### config.mk
export PLATFORM = asap7
export DESIGN_NAME = scene_ctrl_flat
export DESIGN_NICKNAME = d
export VERILOG_FILES = /design/src/rtl/scene_ctrl_pkg.sv /design/src/rtl/scene_ctrl_if.sv /design/src/rtl/sat_updown_cnt.sv /design/src/rtl/scene_ctrl.sv /design/src/flat_wrapper.sv
export SDC_FILE = /design/constraint.sdc
export NUM_CORES = 1
export LEC_CHECK = 0
export BUFFER_PORTS_ARGS = -buffer_cell BUFx3_ASAP7_75t_R
export CAP_MARGIN = 20
export CORE_AREA = 1 1 27.6 27.8
export CORNER = TC
export CTS_CLUSTER_DIAMETER = 8
export DETAILED_ROUTE_END_ITERATION = 10
export DIE_AREA = 0 0 28.6 28.8
export GPL_ROUTABILITY_DRIVEN = 0
export PLACE_DENSITY_LB_ADDON = 0.1
export SYNTH_ARGS = -nofsm -noshare
export SYNTH_HDL_FRONTEND = slang
export SYNTH_SLANG_ARGS = --single-unit
### constraint.sdc
# times in ps, capacitances in fF
create_clock -name clock -period 660 [get_ports clock]
set_clock_uncertainty 10 [all_clocks]
set_input_delay 66 -clock clock [delete_from_list [all_inputs] [get_ports clock]]
set_output_delay 66 -clock clock [all_outputs]
set_load 10 [all_outputs]
### src/rtl/scene_ctrl_pkg.sv
// rtl/scene_ctrl_pkg.sv - shared ray-tracer types: controller state encoding and triangle word count
package scene_ctrl_pkg;
  typedef enum logic [1:0] {
    ST_IDLE = 2'd0,
    ST_LOAD = 2'd1,
    ST_RUN  = 2'd2
  } state_e;

  // A triangle is normal + three vertices, three coordinates each.
  localparam int TRI_WORDS = 12;
endpackage

### src/rtl/scene_ctrl_if.sv
// rtl/scene_ctrl_if.sv - scene load, ray push and status bundle between host side and scene_ctrl
interface scene_ctrl_if #(
  parameter int D_BITS   = 32,
  parameter int M_BITS   = 12,
  parameter int CNT_BITS = 16
);
  import scene_ctrl_pkg::*;

  logic                          load_start;
  logic                          tri_valid;
  logic                          tri_last;
  logic [TRI_WORDS*D_BITS-1:0]   tri_data;
  logic                          tri_ready;
  logic                          mem_wr_en;
  logic [M_BITS-1:0]             mem_wr_addr;
  logic [TRI_WORDS*D_BITS-1:0]   mem_din;
  logic [M_BITS:0]               num_tris;
  logic                          ray_wr_req;
  logic                          ray_fifo_full;
  logic                          ray_wr_en;
  logic                          ray_ready;
  logic                          result_wr;
  logic [CNT_BITS-1:0]           in_flight;
  logic [1:0]                    state_out;
  logic                          busy;
  logic                          err;

  modport master (
    output load_start, tri_valid, tri_last, tri_data, ray_wr_req, ray_fifo_full, result_wr,
    input  tri_ready, mem_wr_en, mem_wr_addr, mem_din, num_tris, ray_wr_en, ray_ready,
           in_flight, state_out, busy, err
  );

  modport slave (
    input  load_start, tri_valid, tri_last, tri_data, ray_wr_req, ray_fifo_full, result_wr,
    output tri_ready, mem_wr_en, mem_wr_addr, mem_din, num_tris, ray_wr_en, ray_ready,
           in_flight, state_out, busy, err
  );
endinterface

### src/rtl/sat_updown_cnt.sv
// rtl/sat_updown_cnt.sv - up/down counter that never wraps; flags a decrement attempted at zero
module sat_updown_cnt #(
  parameter int W = 16
) (
  input  logic         clk_i,
  input  logic         resetn_i,
  input  logic         inc_i,
  input  logic         dec_i,
  output logic [W-1:0] count_o,
  output logic         at_max_o,
  output logic         underflow_o
);
  logic [W-1:0] cnt_q, cnt_d;

  assign count_o     = cnt_q;
  assign at_max_o    = &cnt_q;
  assign underflow_o = dec_i && !inc_i && (cnt_q == '0);

  // Simultaneous inc and dec cancel; a lone step past either end is dropped.
  always_comb begin
    cnt_d = cnt_q;
    if (inc_i && !dec_i && !at_max_o) begin
      cnt_d = cnt_q + {{(W-1){1'b0}}, 1'b1};
    end else if (dec_i && !inc_i && (cnt_q != '0)) begin
      cnt_d = cnt_q - {{(W-1){1'b0}}, 1'b1};
    end
  end

  always_ff @(posedge clk_i) begin
    if (!resetn_i) begin
      cnt_q <= '0;
    end else begin
      cnt_q <= cnt_d;
    end
  end
endmodule

### src/rtl/scene_ctrl.sv
// rtl/scene_ctrl.sv - scene loader into triangle memory and in-flight ray admission control
module scene_ctrl
  import scene_ctrl_pkg::*;
#(
  parameter int D_BITS   = 32,
  parameter int M_BITS   = 12,
  parameter int CNT_BITS = 16
) (
  input logic         clock,
  input logic         reset,
  scene_ctrl_if.slave bus
);
  state_e                        state_q;
  logic [M_BITS:0]               cnt_q;
  logic                          mem_wr_en_q;
  logic [M_BITS-1:0]             mem_wr_addr_q;
  logic [TRI_WORDS*D_BITS-1:0]   mem_din_q;
  logic                          err_q;

  logic                          tri_ready;
  logic                          tri_acc;
  logic                          last_slot;
  logic                          ray_ready;
  logic                          ray_wr_en;
  logic [CNT_BITS-1:0]           in_flight;
  logic                          fl_at_max;
  logic                          fl_underflow;

  // cnt_q never exceeds CAP, so its top bit alone means "memory full".
  assign tri_ready = (state_q == ST_LOAD) && !cnt_q[M_BITS];
  assign tri_acc   = bus.tri_valid && tri_ready;
  assign last_slot = &cnt_q[M_BITS-1:0];
  assign ray_ready = (state_q == ST_RUN) && !bus.ray_fifo_full && !fl_at_max;
  assign ray_wr_en = bus.ray_wr_req && ray_ready;

  sat_updown_cnt #(.W(CNT_BITS)) u_in_flight (
    .clk_i       (clock),
    .resetn_i    (reset),
    .inc_i       (ray_wr_en),
    .dec_i       (bus.result_wr),
    .count_o     (in_flight),
    .at_max_o    (fl_at_max),
    .underflow_o (fl_underflow)
  );

  always_ff @(posedge clock) begin
    if (!reset) begin
      state_q       <= ST_IDLE;
      cnt_q         <= '0;
      mem_wr_en_q   <= 1'b0;
      mem_wr_addr_q <= '0;
      mem_din_q     <= '0;
      err_q         <= 1'b0;
    end else begin
      mem_wr_en_q <= tri_acc;
      if (fl_underflow) begin
        err_q <= 1'b1;
      end
      case (state_q)
        ST_IDLE: begin
          if (bus.load_start) begin
            state_q <= ST_LOAD;
            cnt_q   <= '0;
          end
        end
        ST_LOAD: begin
          if (tri_acc) begin
            cnt_q         <= cnt_q + {{M_BITS{1'b0}}, 1'b1};
            mem_wr_addr_q <= cnt_q[M_BITS-1:0];
            mem_din_q     <= bus.tri_data;
            if (bus.tri_last || last_slot) begin
              state_q <= ST_RUN;
            end
            // Filling memory without seeing the final triangle truncates the scene.
            if (!bus.tri_last && last_slot) begin
              err_q <= 1'b1;
            end
          end
        end
        ST_RUN: begin
          if (bus.load_start) begin
            if (in_flight == '0) begin
              state_q <= ST_LOAD;
              cnt_q   <= '0;
            end else begin
              err_q <= 1'b1;
            end
          end
        end
        default: state_q <= ST_IDLE;
      endcase
    end
  end

  assign bus.tri_ready   = tri_ready;
  assign bus.mem_wr_en   = mem_wr_en_q;
  assign bus.mem_wr_addr = mem_wr_addr_q;
  assign bus.mem_din     = mem_din_q;
  assign bus.num_tris    = cnt_q;
  assign bus.ray_ready   = ray_ready;
  assign bus.ray_wr_en   = ray_wr_en;
  assign bus.in_flight   = in_flight;
  assign bus.state_out   = state_q;
  assign bus.busy        = (state_q == ST_LOAD) || ((state_q == ST_RUN) && (in_flight != '0));
  assign bus.err         = err_q;
endmodule

### src/flat_wrapper.sv
// flat-port wrapper written by rule: the top's interface ports become plain ports
module scene_ctrl_flat import scene_ctrl_pkg::*;
#(
  parameter int D_BITS   = 32,
  parameter int M_BITS   = 12,
  parameter int CNT_BITS = 16
)
  (clock, reset, bus_load_start, bus_tri_valid, bus_tri_last, bus_tri_data, bus_ray_wr_req, bus_ray_fifo_full, bus_result_wr, bus_tri_ready, bus_mem_wr_en, bus_mem_wr_addr, bus_mem_din, bus_num_tris, bus_ray_wr_en, bus_ray_ready, bus_in_flight, bus_state_out, bus_busy, bus_err);
  scene_ctrl_if #(.D_BITS(D_BITS), .M_BITS(M_BITS), .CNT_BITS(CNT_BITS)) bus_i ();
  input logic clock;
  input logic reset;
  input wire logic [$bits(bus_i.load_start)-1:0] bus_load_start;
  input wire logic [$bits(bus_i.tri_valid)-1:0] bus_tri_valid;
  input wire logic [$bits(bus_i.tri_last)-1:0] bus_tri_last;
  input wire logic [$bits(bus_i.tri_data)-1:0] bus_tri_data;
  input wire logic [$bits(bus_i.ray_wr_req)-1:0] bus_ray_wr_req;
  input wire logic [$bits(bus_i.ray_fifo_full)-1:0] bus_ray_fifo_full;
  input wire logic [$bits(bus_i.result_wr)-1:0] bus_result_wr;
  output wire logic [$bits(bus_i.tri_ready)-1:0] bus_tri_ready;
  output wire logic [$bits(bus_i.mem_wr_en)-1:0] bus_mem_wr_en;
  output wire logic [$bits(bus_i.mem_wr_addr)-1:0] bus_mem_wr_addr;
  output wire logic [$bits(bus_i.mem_din)-1:0] bus_mem_din;
  output wire logic [$bits(bus_i.num_tris)-1:0] bus_num_tris;
  output wire logic [$bits(bus_i.ray_wr_en)-1:0] bus_ray_wr_en;
  output wire logic [$bits(bus_i.ray_ready)-1:0] bus_ray_ready;
  output wire logic [$bits(bus_i.in_flight)-1:0] bus_in_flight;
  output wire logic [$bits(bus_i.state_out)-1:0] bus_state_out;
  output wire logic [$bits(bus_i.busy)-1:0] bus_busy;
  output wire logic [$bits(bus_i.err)-1:0] bus_err;
  assign bus_i.load_start = bus_load_start;
  assign bus_i.tri_valid = bus_tri_valid;
  assign bus_i.tri_last = bus_tri_last;
  assign bus_i.tri_data = bus_tri_data;
  assign bus_i.ray_wr_req = bus_ray_wr_req;
  assign bus_i.ray_fifo_full = bus_ray_fifo_full;
  assign bus_i.result_wr = bus_result_wr;
  assign bus_tri_ready = bus_i.tri_ready;
  assign bus_mem_wr_en = bus_i.mem_wr_en;
  assign bus_mem_wr_addr = bus_i.mem_wr_addr;
  assign bus_mem_din = bus_i.mem_din;
  assign bus_num_tris = bus_i.num_tris;
  assign bus_ray_wr_en = bus_i.ray_wr_en;
  assign bus_ray_ready = bus_i.ray_ready;
  assign bus_in_flight = bus_i.in_flight;
  assign bus_state_out = bus_i.state_out;
  assign bus_busy = bus_i.busy;
  assign bus_err = bus_i.err;
  scene_ctrl #(.D_BITS(D_BITS), .M_BITS(M_BITS), .CNT_BITS(CNT_BITS)) u_core (.clock(clock), .reset(reset), .bus(bus_i));
endmodule
==> impl_metrics.toml, run 1 <==
[drt]
m2_length_mm = 2.97
drt_iter0_drc = 514
wl_m4_mm = 1.04
vias = 22300
firstDrtPassIters = 4
finalWirelength_mm = 8.31
wl_per_cell_um = 2.43
drc = 0
ant_nets = 0
routed-wl-m3_mm = 3.69
viasPerCell = 6.53

[min_path]
min_path_type = "input port to flip-flop"
hold_path_end = "u_core.bus.mem_din[1]$_SDFFE_PN0P_"
min_from = "bus_tri_data[1]"
min_path_cells = 3

[timing]
setup_viol = 0
slew_viol_final = 12
slew_headroom_pct = -1.29
fmax_mhz = 1790
min_period_ps = 557
grt_setup_unrepaired = "false"
worst_pin_slew_ps = 324
tns_ps = 0
layout_worst_path_cycle_share_pct = 84.5
finalHoldViolCount = 0
whs_ps = 9.53

[cells_and_area]
finalNonFillerCells = 3419
nNetsFinal = 3540
final_util_pct = 53.4
drive_gt1_share_pct = 67.9
nFillCells = 3632
synthToLayoutAreaGrowth_pct = 44.4
antennaDiodeCount = 0

[cts]
root_buffer = "BUFx8"
h-tree-depth = 2
insertion_delay_ps = 93
cts_tree = "done"
cts_resized = 0
cts_buffer_depth = 3
cts_setup_buffers = 0
cts_buffers = 36
clkSinkCount = 429
path_clk_slew_ps = 16

[floorplan]
die_height_um = 28.8
die_x_um = 28.6
io_pins = 825
coreArea_sq_um = 703
initial_core_util_pct = 37.0
die-area_sq_um = 824
rows = 98

[place]
post-dp-hpwl_mm = 6.10
place_inst = 2968
port-buffer-count = 824

[grt]
grt.overflow.total = 0
grtUsagem3_pct = 22.3
grt_pass1_wl_mm = 12.3
grt_pass1_vias = 21300
grt_use_total_pct = 11.7
m2_usage_pct = 24.6
grt_busiest_layer = "M2"
gr-usage-m4_pct = 6.21
grt_max_degree = 179

[setup_path]
r2r_end = "u_core.u_in_flight.count_o[12]$_SDFFE_PN0P_"
path_class = "flip-flop to flip-flop"
r2r_cells = 11
crit_path_end_kind = "flip-flop"
worst_setup_path_start_kind = "flip-flop"
crit_fanout = 25
worstPathRequired_ps = 722
r2r_slack_ps = 103
crit-reg2reg-launch = "u_core.bus.state_out[1]$_SDFFE_PN0P_"
critPathArrivalTime_ps = 620

[job]
maxCapViolations = 0

[synth]
synth_top_area_cell = "DFFHQNx1"
yosysTopAreaCellShare_pct = 48.1
synth_area_sq_um = 260
syn_avg_cell_area_sq_um = 0.128
synth.net_count = 2431
netlist-cell-type-count = 39
synth.most_common_cell = "INVx1"
ys_seq_area_share_pct = 48.1
yosysWarnings = 1
netlist_instances = 2038
ys_seq_elements = 429
synth_common_cells = "444 x INVx1, 429 x DFFHQNx1, 403 x OA211x2"
synthArstFlopShare_pct = 0
yosys-top-cells-area = "DFFHQNx1 48%, OA211x2 18%, OR2x2 13%"
synth_ff_type = "DFFHQNx1"

[power_and_ir_drop]
cellPowerDensity_nw_per_um2 = 10400
irDropWorstVdd_mv = 5.03
total_leakage_power_nw = 405

[run_status]
status = "finished, violations left"
violations = "slew limit"
## worst max-delay path by stage
stage	startpoint	endpoint	slack, ps
after global placement	u_core.u_in_flight.count_o[8]$_SDFFE_PN0P_	u_core.u_in_flight.count_o[14]$_SDFFE_PN0P_	113
after floorplan	u_core.u_in_flight.count_o[12]$_SDFFE_PN0P_	u_core.u_in_flight.count_o[14]$_SDFFE_PN0P_	186
after global routing	u_core.bus.state_out[1]$_SDFFE_PN0P_	u_core.u_in_flight.count_o[12]$_SDFFE_PN0P_	89
after CTS	u_core.bus.state_out[1]$_SDFFE_PN0P_	u_core.u_in_flight.count_o[12]$_SDFFE_PN0P_	111
after detailed placement	u_core.u_in_flight.count_o[8]$_SDFFE_PN0P_	u_core.u_in_flight.count_o[14]$_SDFFE_PN0P_	113
final	u_core.bus.state_out[1]$_SDFFE_PN0P_	u_core.u_in_flight.count_o[12]$_SDFFE_PN0P_	103
## where the power goes
group          leakage (nW)  switching [mW]  internal [mW]
Combinational           286            1.11          0.838
Sequential             95.3          0.0715           1.08
Clock                  23.6           0.346          0.439
## worst max-delay path: stages (launching register included)
cell	delay, ps
DFFHQNx1	84
INVx2	32
AND5x1	54
OA21x2	67
INVx4	35
FAx1	57
OR3x1	39
AO21x1	26
AND5x1	45
AO32x1	32
XNOR2x1	24
AND2x2	23
## through the flow
step / power, mW / setup slack (ps) / instance area [sq um]
CTS: 3.91 / 111 / 375
detailed placement: 3.09 / 113 / 330
global placement: 3.08 / 113 / 330
floorplan: 2.69 / 186 / 260
finish: 3.89 / 103 / 376
global route: 3.99 / 88.9 / 376
## registers in the layout, summed over array words and instances, names as in the netlist
register	flops
u_core.bus.mem_wr_en	1
u_core.bus.num_tris	13
u_core.bus.state_out	2
u_core.u_in_flight.count_o	16
u_core.bus.mem_din	384
u_core.bus.mem_wr_addr	12
u_core.bus.err	1
## area by class of cell
class / count / area [sq um] / area share [%]
clock buffers: 45 / 12.9 / 3.44
repair buffers: 1224 / 103 / 27.4
inverters: 446 / 19.6 / 5.21
clock inverters: 19 / 4.16 / 1.11
multi-input cells: 1010 / 104 / 27.7
flip-flops and latches: 429 / 125 / 33.3
well taps: 246 / 7.17 / 1.91
## layer usage
metal	up-vias	share of wire (%)
M1	8762	-
M2	11400	36
M3	1565	44
M4	560	12
M5	4	7.4
M6	0	0
M7	-	0
## layout by cell type (no fill, tap or decap), drive strengths merged, types with 2 or more instances in the layout
master | netlist | final
BUF | 153 | 1269
INV | 446 | 457
DFFHQN | 429 | 429
OA211 | 403 | 403
OR2 | 391 | 391
AND2 | 30 | 30
OA21 | 23 | 23
NAND2 | 22 | 22
AO21 | 21 | 21
AND4 | 17 | 17
OR3 | 16 | 16
AND3 | 14 | 14
XNOR2 | 13 | 13
OR4 | 12 | 12
NOR2 | 11 | 11
CKINVDC | 0 | 8
OAI21 | 5 | 5
AND5 | 5 | 5
OR5 | 4 | 4
AOI21 | 4 | 4
AOI211 | 4 | 4
AO32 | 3 | 3
OA31 | 2 | 2
OA22 | 2 | 2
AO22 | 2 | 2
## what timing repair did
action,4_1_cts,5_1_grt
setup endpoints to repair,0,0
endpoints found under the hold margin,385,0
hold buffers,385,0
## cells by family (layout without fill, tap and decap cells)
kind of cell / after synthesis / in the layout / synth area share [%]
buffers and inverters: 599 / 1734 / 12.0
AND/OR/NAND/NOR: 523 / 523 / 17.9
AO/OA/AOI/OAI: 473 / 473 / 21.1
flip-flops: 429 / 429 / 48.1
XOR/XNOR: 13 / 13 / 0.835
adder cells (fa/ha/maj): 1 / 1 / 0.0785
Note: power is estimated with default switching activity, not from simulation.
==> run 2, diff against run 1 <==
clock period = 560 ps   (was 660 ps; I/O delays follow)
==> run 2 against run 1 <==
The run now ends clean. Cell count is 11% higher. Sequential cell count stayed put. Sequential power is 16% higher. Critical path type unchanged. Critical endpoint is now u_core.u_in_flight.count_o[14]$_SDFFE_PN0P_. Largest power group unchanged.
==> impl_metrics.toml, run 2 (same netlist as run 1, synthesis figures left out) <==
[run_status]
status = "completed"

[cells_and_area]
final_util_pct = 57.2
drive_gt1_share_pct = 71.4
final_cell_area_sq_um = 402
synthToLayoutAreaGrowth_pct = 54.7
finalNonFillerCells = 3809
antennaDiodeCount = 0
nNetsFinal = 3930
largest_reg_flops = 384
final_common_cell = "BUFx3"
final_cell_mix = "840 x BUFx3, 768 x BUFx2, 444 x INVx1"

[cts]
root_buffer = "BUFx8"
cts_resized = 0
clkSinkCount = 429
insertion_delay_ps = 93
cts_buffer_depth = 3
path_clk_slew_ps = 16
cts_buffers = 34
h-tree-depth = 2
cts_tree = "done"

[setup_path]
crit_top_cell = "OR4x1"
path_cells = "OR4x1, OR4x1, OA21x2, INVx4, FAx1, OR4x1, AND2x2, OR5x1, OA21x2, XNOR2x1, AND2x2"
r2r_cells = 11
path_class = "flip-flop to flip-flop"
worstPathRequired_ps = 624
worst_setup_path_start_kind = "flip-flop"
cp.depth = 11
crit_fanout = 12
crit_slowest_cell = "DFFHQNx1"
slowest_delay_ps = 79
critPathArrivalTime_ps = 556
crit_path_end_kind = "flip-flop"
critPathBufInv = 1
critical_path.top_delay_family = "simple AND/OR/NAND/NOR gates"

[timing]
slew_headroom_pct = 14.0
worst_pin_slew_ps = 275
grt_setup_unrepaired = "false"
min_period_ps = 492
finalHoldViolCount = 0
setup_slack_ps = 68.0
setup_viol = 0
slew_viol_final = 0
fmax_mhz = 2030
tns_ps = 0
layout_worst_path_cycle_share_pct = 87.9
whs_ps = 3.75

[power_and_ir_drop]
total_leakage_power_nw = 429
cellPowerDensity_nw_per_um2 = 11500
power_mw = 4.61
irDropWorstVdd_mv = 5.65

[drt]
wl_per_cell_um = 2.29
wl_m4_mm = 1.12
drt_iter0_drc = 408
ant_nets = 0
firstDrtPassIters = 5
routed-wl-m3_mm = 3.92
m2_length_mm = 3.03
vias = 24200
drc = 0
viasPerCell = 6.36
finalWirelength_mm = 8.72

[min_path]
min_path_cells = 3
min_path_type = "input port to flip-flop"

[place]
placedInstanceArea_sq_um = 331
port-buffer-count = 824
dpl_worst_slack_ps = 74.4
post-dp-hpwl_mm = 6.22
place_inst = 2981

[grt]
grt_pass1_wl_mm = 12.8
grt.overflow.total = 0
grt_max_degree = 119
grt_use_total_pct = 12.2
grt_pass1_vias = 22400

[floorplan]
rows = 98
die-area_sq_um = 824
die_x_um = 28.6
die_height_um = 28.8
coreArea_sq_um = 703
io_pins = 825
initial_core_util_pct = 37.0

[job]
maxCapViolations = 0
[run 2: cell types whose count changed in the layout (fill, tap and decap cells not counted), sizes merged]
cell	previous run	this run
BUF	1269	1662
CKINVDC	8	5
[run 2: path summary, 6_finish.rpt]
| kind | startpoint | to | slack (ps) |
|---|---|---|---|
| worst min register to register | u_core.bus.num_tris[12]$_SDFFE_PN0P_ | u_core.bus.num_tris[12]$_SDFFE_PN0P_ | 60 |
| worst max register to register | u_core.u_in_flight.count_o[4]$_SDFFE_PN0P_ | u_core.u_in_flight.count_o[14]$_SDFFE_PN0P_ | 68 |
| worst min-delay path | bus_tri_data[311] | u_core.bus.mem_din[311]$_SDFFE_PN0P_ | 4 |
| worst max-delay path | u_core.u_in_flight.count_o[4]$_SDFFE_PN0P_ | u_core.u_in_flight.count_o[14]$_SDFFE_PN0P_ | 68 |
[run 2: area by class of cell]
cell class,instances,area (sq um)
Inverter,446,19.6
Fill cell,3664,301
Clock inverter,16,2.81
Sequential cell,429,125
Tap cell,246,7.17
Timing Repair Buffer,1616,131
Multi-Input combinational cell,1010,104
Clock buffer,46,12.9
[run 2: metal layers]
layer	GRT usage (%)	vias up
M6	0	0
M4	6.79	553
M5	5.92	2
M7	0	-
M2	25.0	12400
M3	22.7	1683
M1	-	9543
[run 2: what timing repair did]
item / CTS / global route
endpoints found under the setup margin: 0 / 0
endpoints found under the hold margin: 386 / 82
setup buffers: 0 / 0
hold buffers: 609 / 157
[run 2: power breakdown]
group / switching [mW] / internal, mW / total [mW] / leakage, nW
clock network: 0.387 / 0.505 / 0.892 / 22.5
logic: 1.34 / 1.03 / 2.37 / 311
registers: 0.0755 / 1.28 / 1.35 / 95.3
total: 1.81 / 2.81 / 4.61 / 429
[run 2: worst reg2reg max path, delay by kind of cell (launching register included)]
| kind | cells | stage delay [ps] |
|---|---|---|
| flip-flops | 1 | 79 |
| AO/OA/AOI/OAI | 2 | 58 |
| adder cells (fa/ha/maj) | 1 | 46 |
| XOR/XNOR | 1 | 12 |
| AND/OR/NAND/NOR | 6 | 250 |
| buffers and inverters | 1 | 21 |
==> run 3, diff against run 2 <==
CELL_PAD_IN_SITES_DETAIL_PLACEMENT = 1   (was unset)
CELL_PAD_IN_SITES_GLOBAL_PLACEMENT = 2   (was unset)
CORE_AREA = unset   (was 1 1 27.6 27.8)
CORE_UTILIZATION = 30   (was unset)
CTS_CLUSTER_SIZE = 24   (was unset)
DIE_AREA = unset   (was 0 0 28.6 28.8)
==> run 3 against run 2 <==
Count of clock-buffer cells in the layout is 5 higher. Critical path type unchanged. Cell count increased by 1.1%. Die area increased by 20%. Register-to-register slack better by 5 ps. Largest cell class unchanged. Combinational power about the same. Sequential power hardly changed. Via count is 0.40% higher. Non-clock buffer count grew 7. Worst hold slack gained 5.4 ps. Maximum frequency up 0.98%. Power increased by 3.0%. Core utilization shrank 9.7 points.
==> impl_metrics.toml, run 3 (same netlist as run 1, synthesis figures left out) <==
[grt]
grt_use_total_pct = 11.5
grt_max_degree = 157
grt_pass1_vias = 23500
grt_pass1_wl_mm = 14.2
grt.overflow.total = 0

[cells_and_area]
final_cell_mix = "842 x BUFx3, 772 x BUFx2, 444 x INVx1"
final_util_pct = 47.5
finalNonFillerCells = 3849
final_common_cell = "BUFx3"
nNetsFinal = 3941
antennaDiodeCount = 0
largest_reg_flops = 384
final_cell_area_sq_um = 407
drive_gt1_share_pct = 71.5
synthToLayoutAreaGrowth_pct = 56.5

[timing]
slew_viol_final = 0
finalHoldViolCount = 0
fmax_mhz = 2050
grt_setup_unrepaired = "false"
worst_pin_slew_ps = 300
whs_ps = 9.13
tns_ps = 0
setup_slack_ps = 72.8
layout_worst_path_cycle_share_pct = 87.0
min_period_ps = 487
setup_viol = 0
slew_headroom_pct = 6.30

[cts]
root_buffer = "BUFx8"
cts_resized = 0
path_clk_slew_ps = 13
insertion_delay_ps = 95
postCtsHoldBufs = 618
cts_tree = "done"
cts_setup_buffers = 0
cts_buffers = 38
h-tree-depth = 2
clkSinkCount = 429
cts_buffer_depth = 3

[place]
place_inst = 3009
placedInstanceArea_sq_um = 332
dpl_worst_slack_ps = 73.9
post-dp-hpwl_mm = 7.02
port-buffer-count = 824

[power_and_ir_drop]
power_mw = 4.75
cellPowerDensity_nw_per_um2 = 11700
total_leakage_power_nw = 436
irDropWorstVdd_mv = 2.99

[drt]
drt_iter0_drc = 429
vias = 24300
ant_nets = 0
finalWirelength_mm = 9.81
viasPerCell = 6.32
firstDrtPassIters = 4
wl_per_cell_um = 2.55
drc = 0

[min_path]
min_from = "bus_load_start"
min_path_type = "input port to flip-flop"

[floorplan]
die-area_sq_um = 989
die_x_um = 31.4
rows = 108
initial_core_util_pct = 30.4
die_height_um = 31.4
coreArea_sq_um = 857
io_pins = 825

[setup_path]
cp-endpoint = "u_core.u_in_flight.count_o[14]$_SDFFE_PN0P_"
crit_slowest_cell = "DFFHQNx1"
critPathArrivalTime_ps = 560
critical_path.top_delay_family = "simple AND/OR/NAND/NOR gates"
worst_setup_path_start_kind = "flip-flop"
critPathBufInv = 1
cp.depth = 11
crit-reg2reg-launch = "u_core.u_in_flight.count_o[10]$_SDFFE_PN0P_"
slowest_delay_ps = 78
startpoint = "u_core.u_in_flight.count_o[10]$_SDFFE_PN0P_"
r2r_cells = 11
path_class = "flip-flop to flip-flop"
crit_path_end_kind = "flip-flop"
crit_fanout = 12
r2r_slack_ps = 73
path_cells = "OR3x1, OR4x1, OA21x2, INVx4, FAx1, OR4x1, AND2x2, OR5x1, OA21x2, XNOR2x1, AND2x2"
worstPathRequired_ps = 632
r2r_end = "u_core.u_in_flight.count_o[14]$_SDFFE_PN0P_"

[job]
maxCapViolations = 0

[run_status]
status = "completed"
## run 3: worst min path at each step
stage | end | cells past startpoint
2_1_floorplan | u_core.bus.num_tris[12]$_SDFFE_PN0P_ | 1
3_3_place_gp | u_core.bus.num_tris[12]$_SDFFE_PN0P_ | 1
3_5_place_dp | u_core.bus.num_tris[12]$_SDFFE_PN0P_ | 1
4_1_cts | u_core.bus.mem_din[150]$_SDFFE_PN0P_ | 2
5_1_grt | u_core.bus.num_tris[12]$_SDFFE_PN0P_ | 4
6_report | u_core.bus.num_tris[12]$_SDFFE_PN0P_ | 4
## run 3: cell type report
cell class / count / area [sq um]
clock inverter: 19 / 3.75
timing repair buffer: 1623 / 132
clock buffer: 51 / 15.0
multi-input combinational: 1010 / 104
fill: 6078 / 449
tap: 271 / 7.90
sequential: 429 / 125
inverter: 446 / 19.6
## run 3: per-layer routing
layer / share of wire, % / routed length [um] / track usage [%]
M2: 36 / 3580 / 23.0
M3: 44 / 4320 / 21.4
M7: 0 / 0 / 0
M6: 0 / 0 / 0
M4: 11 / 1110 / 6.42
M5: 8.1 / 798 / 5.96
## run 3: worst register-to-register path: stages, from the launching register on
cell and delay [ps]:
DFFHQNx1 78, OR3x1 47, OR4x1 55, OA21x2 38
INVx4 20, FAx1 46, OR4x1 56, AND2x2 25
OR5x1 43, OA21x2 21, XNOR2x1 12, AND2x2 23
## run 3: power by group
part           switching, mW  total [mW]  internal (mW)
Clock                  0.422        1.02          0.597
Sequential            0.0741        1.35           1.28
Combinational           1.36        2.38           1.03
Total                   1.85        4.75           2.90
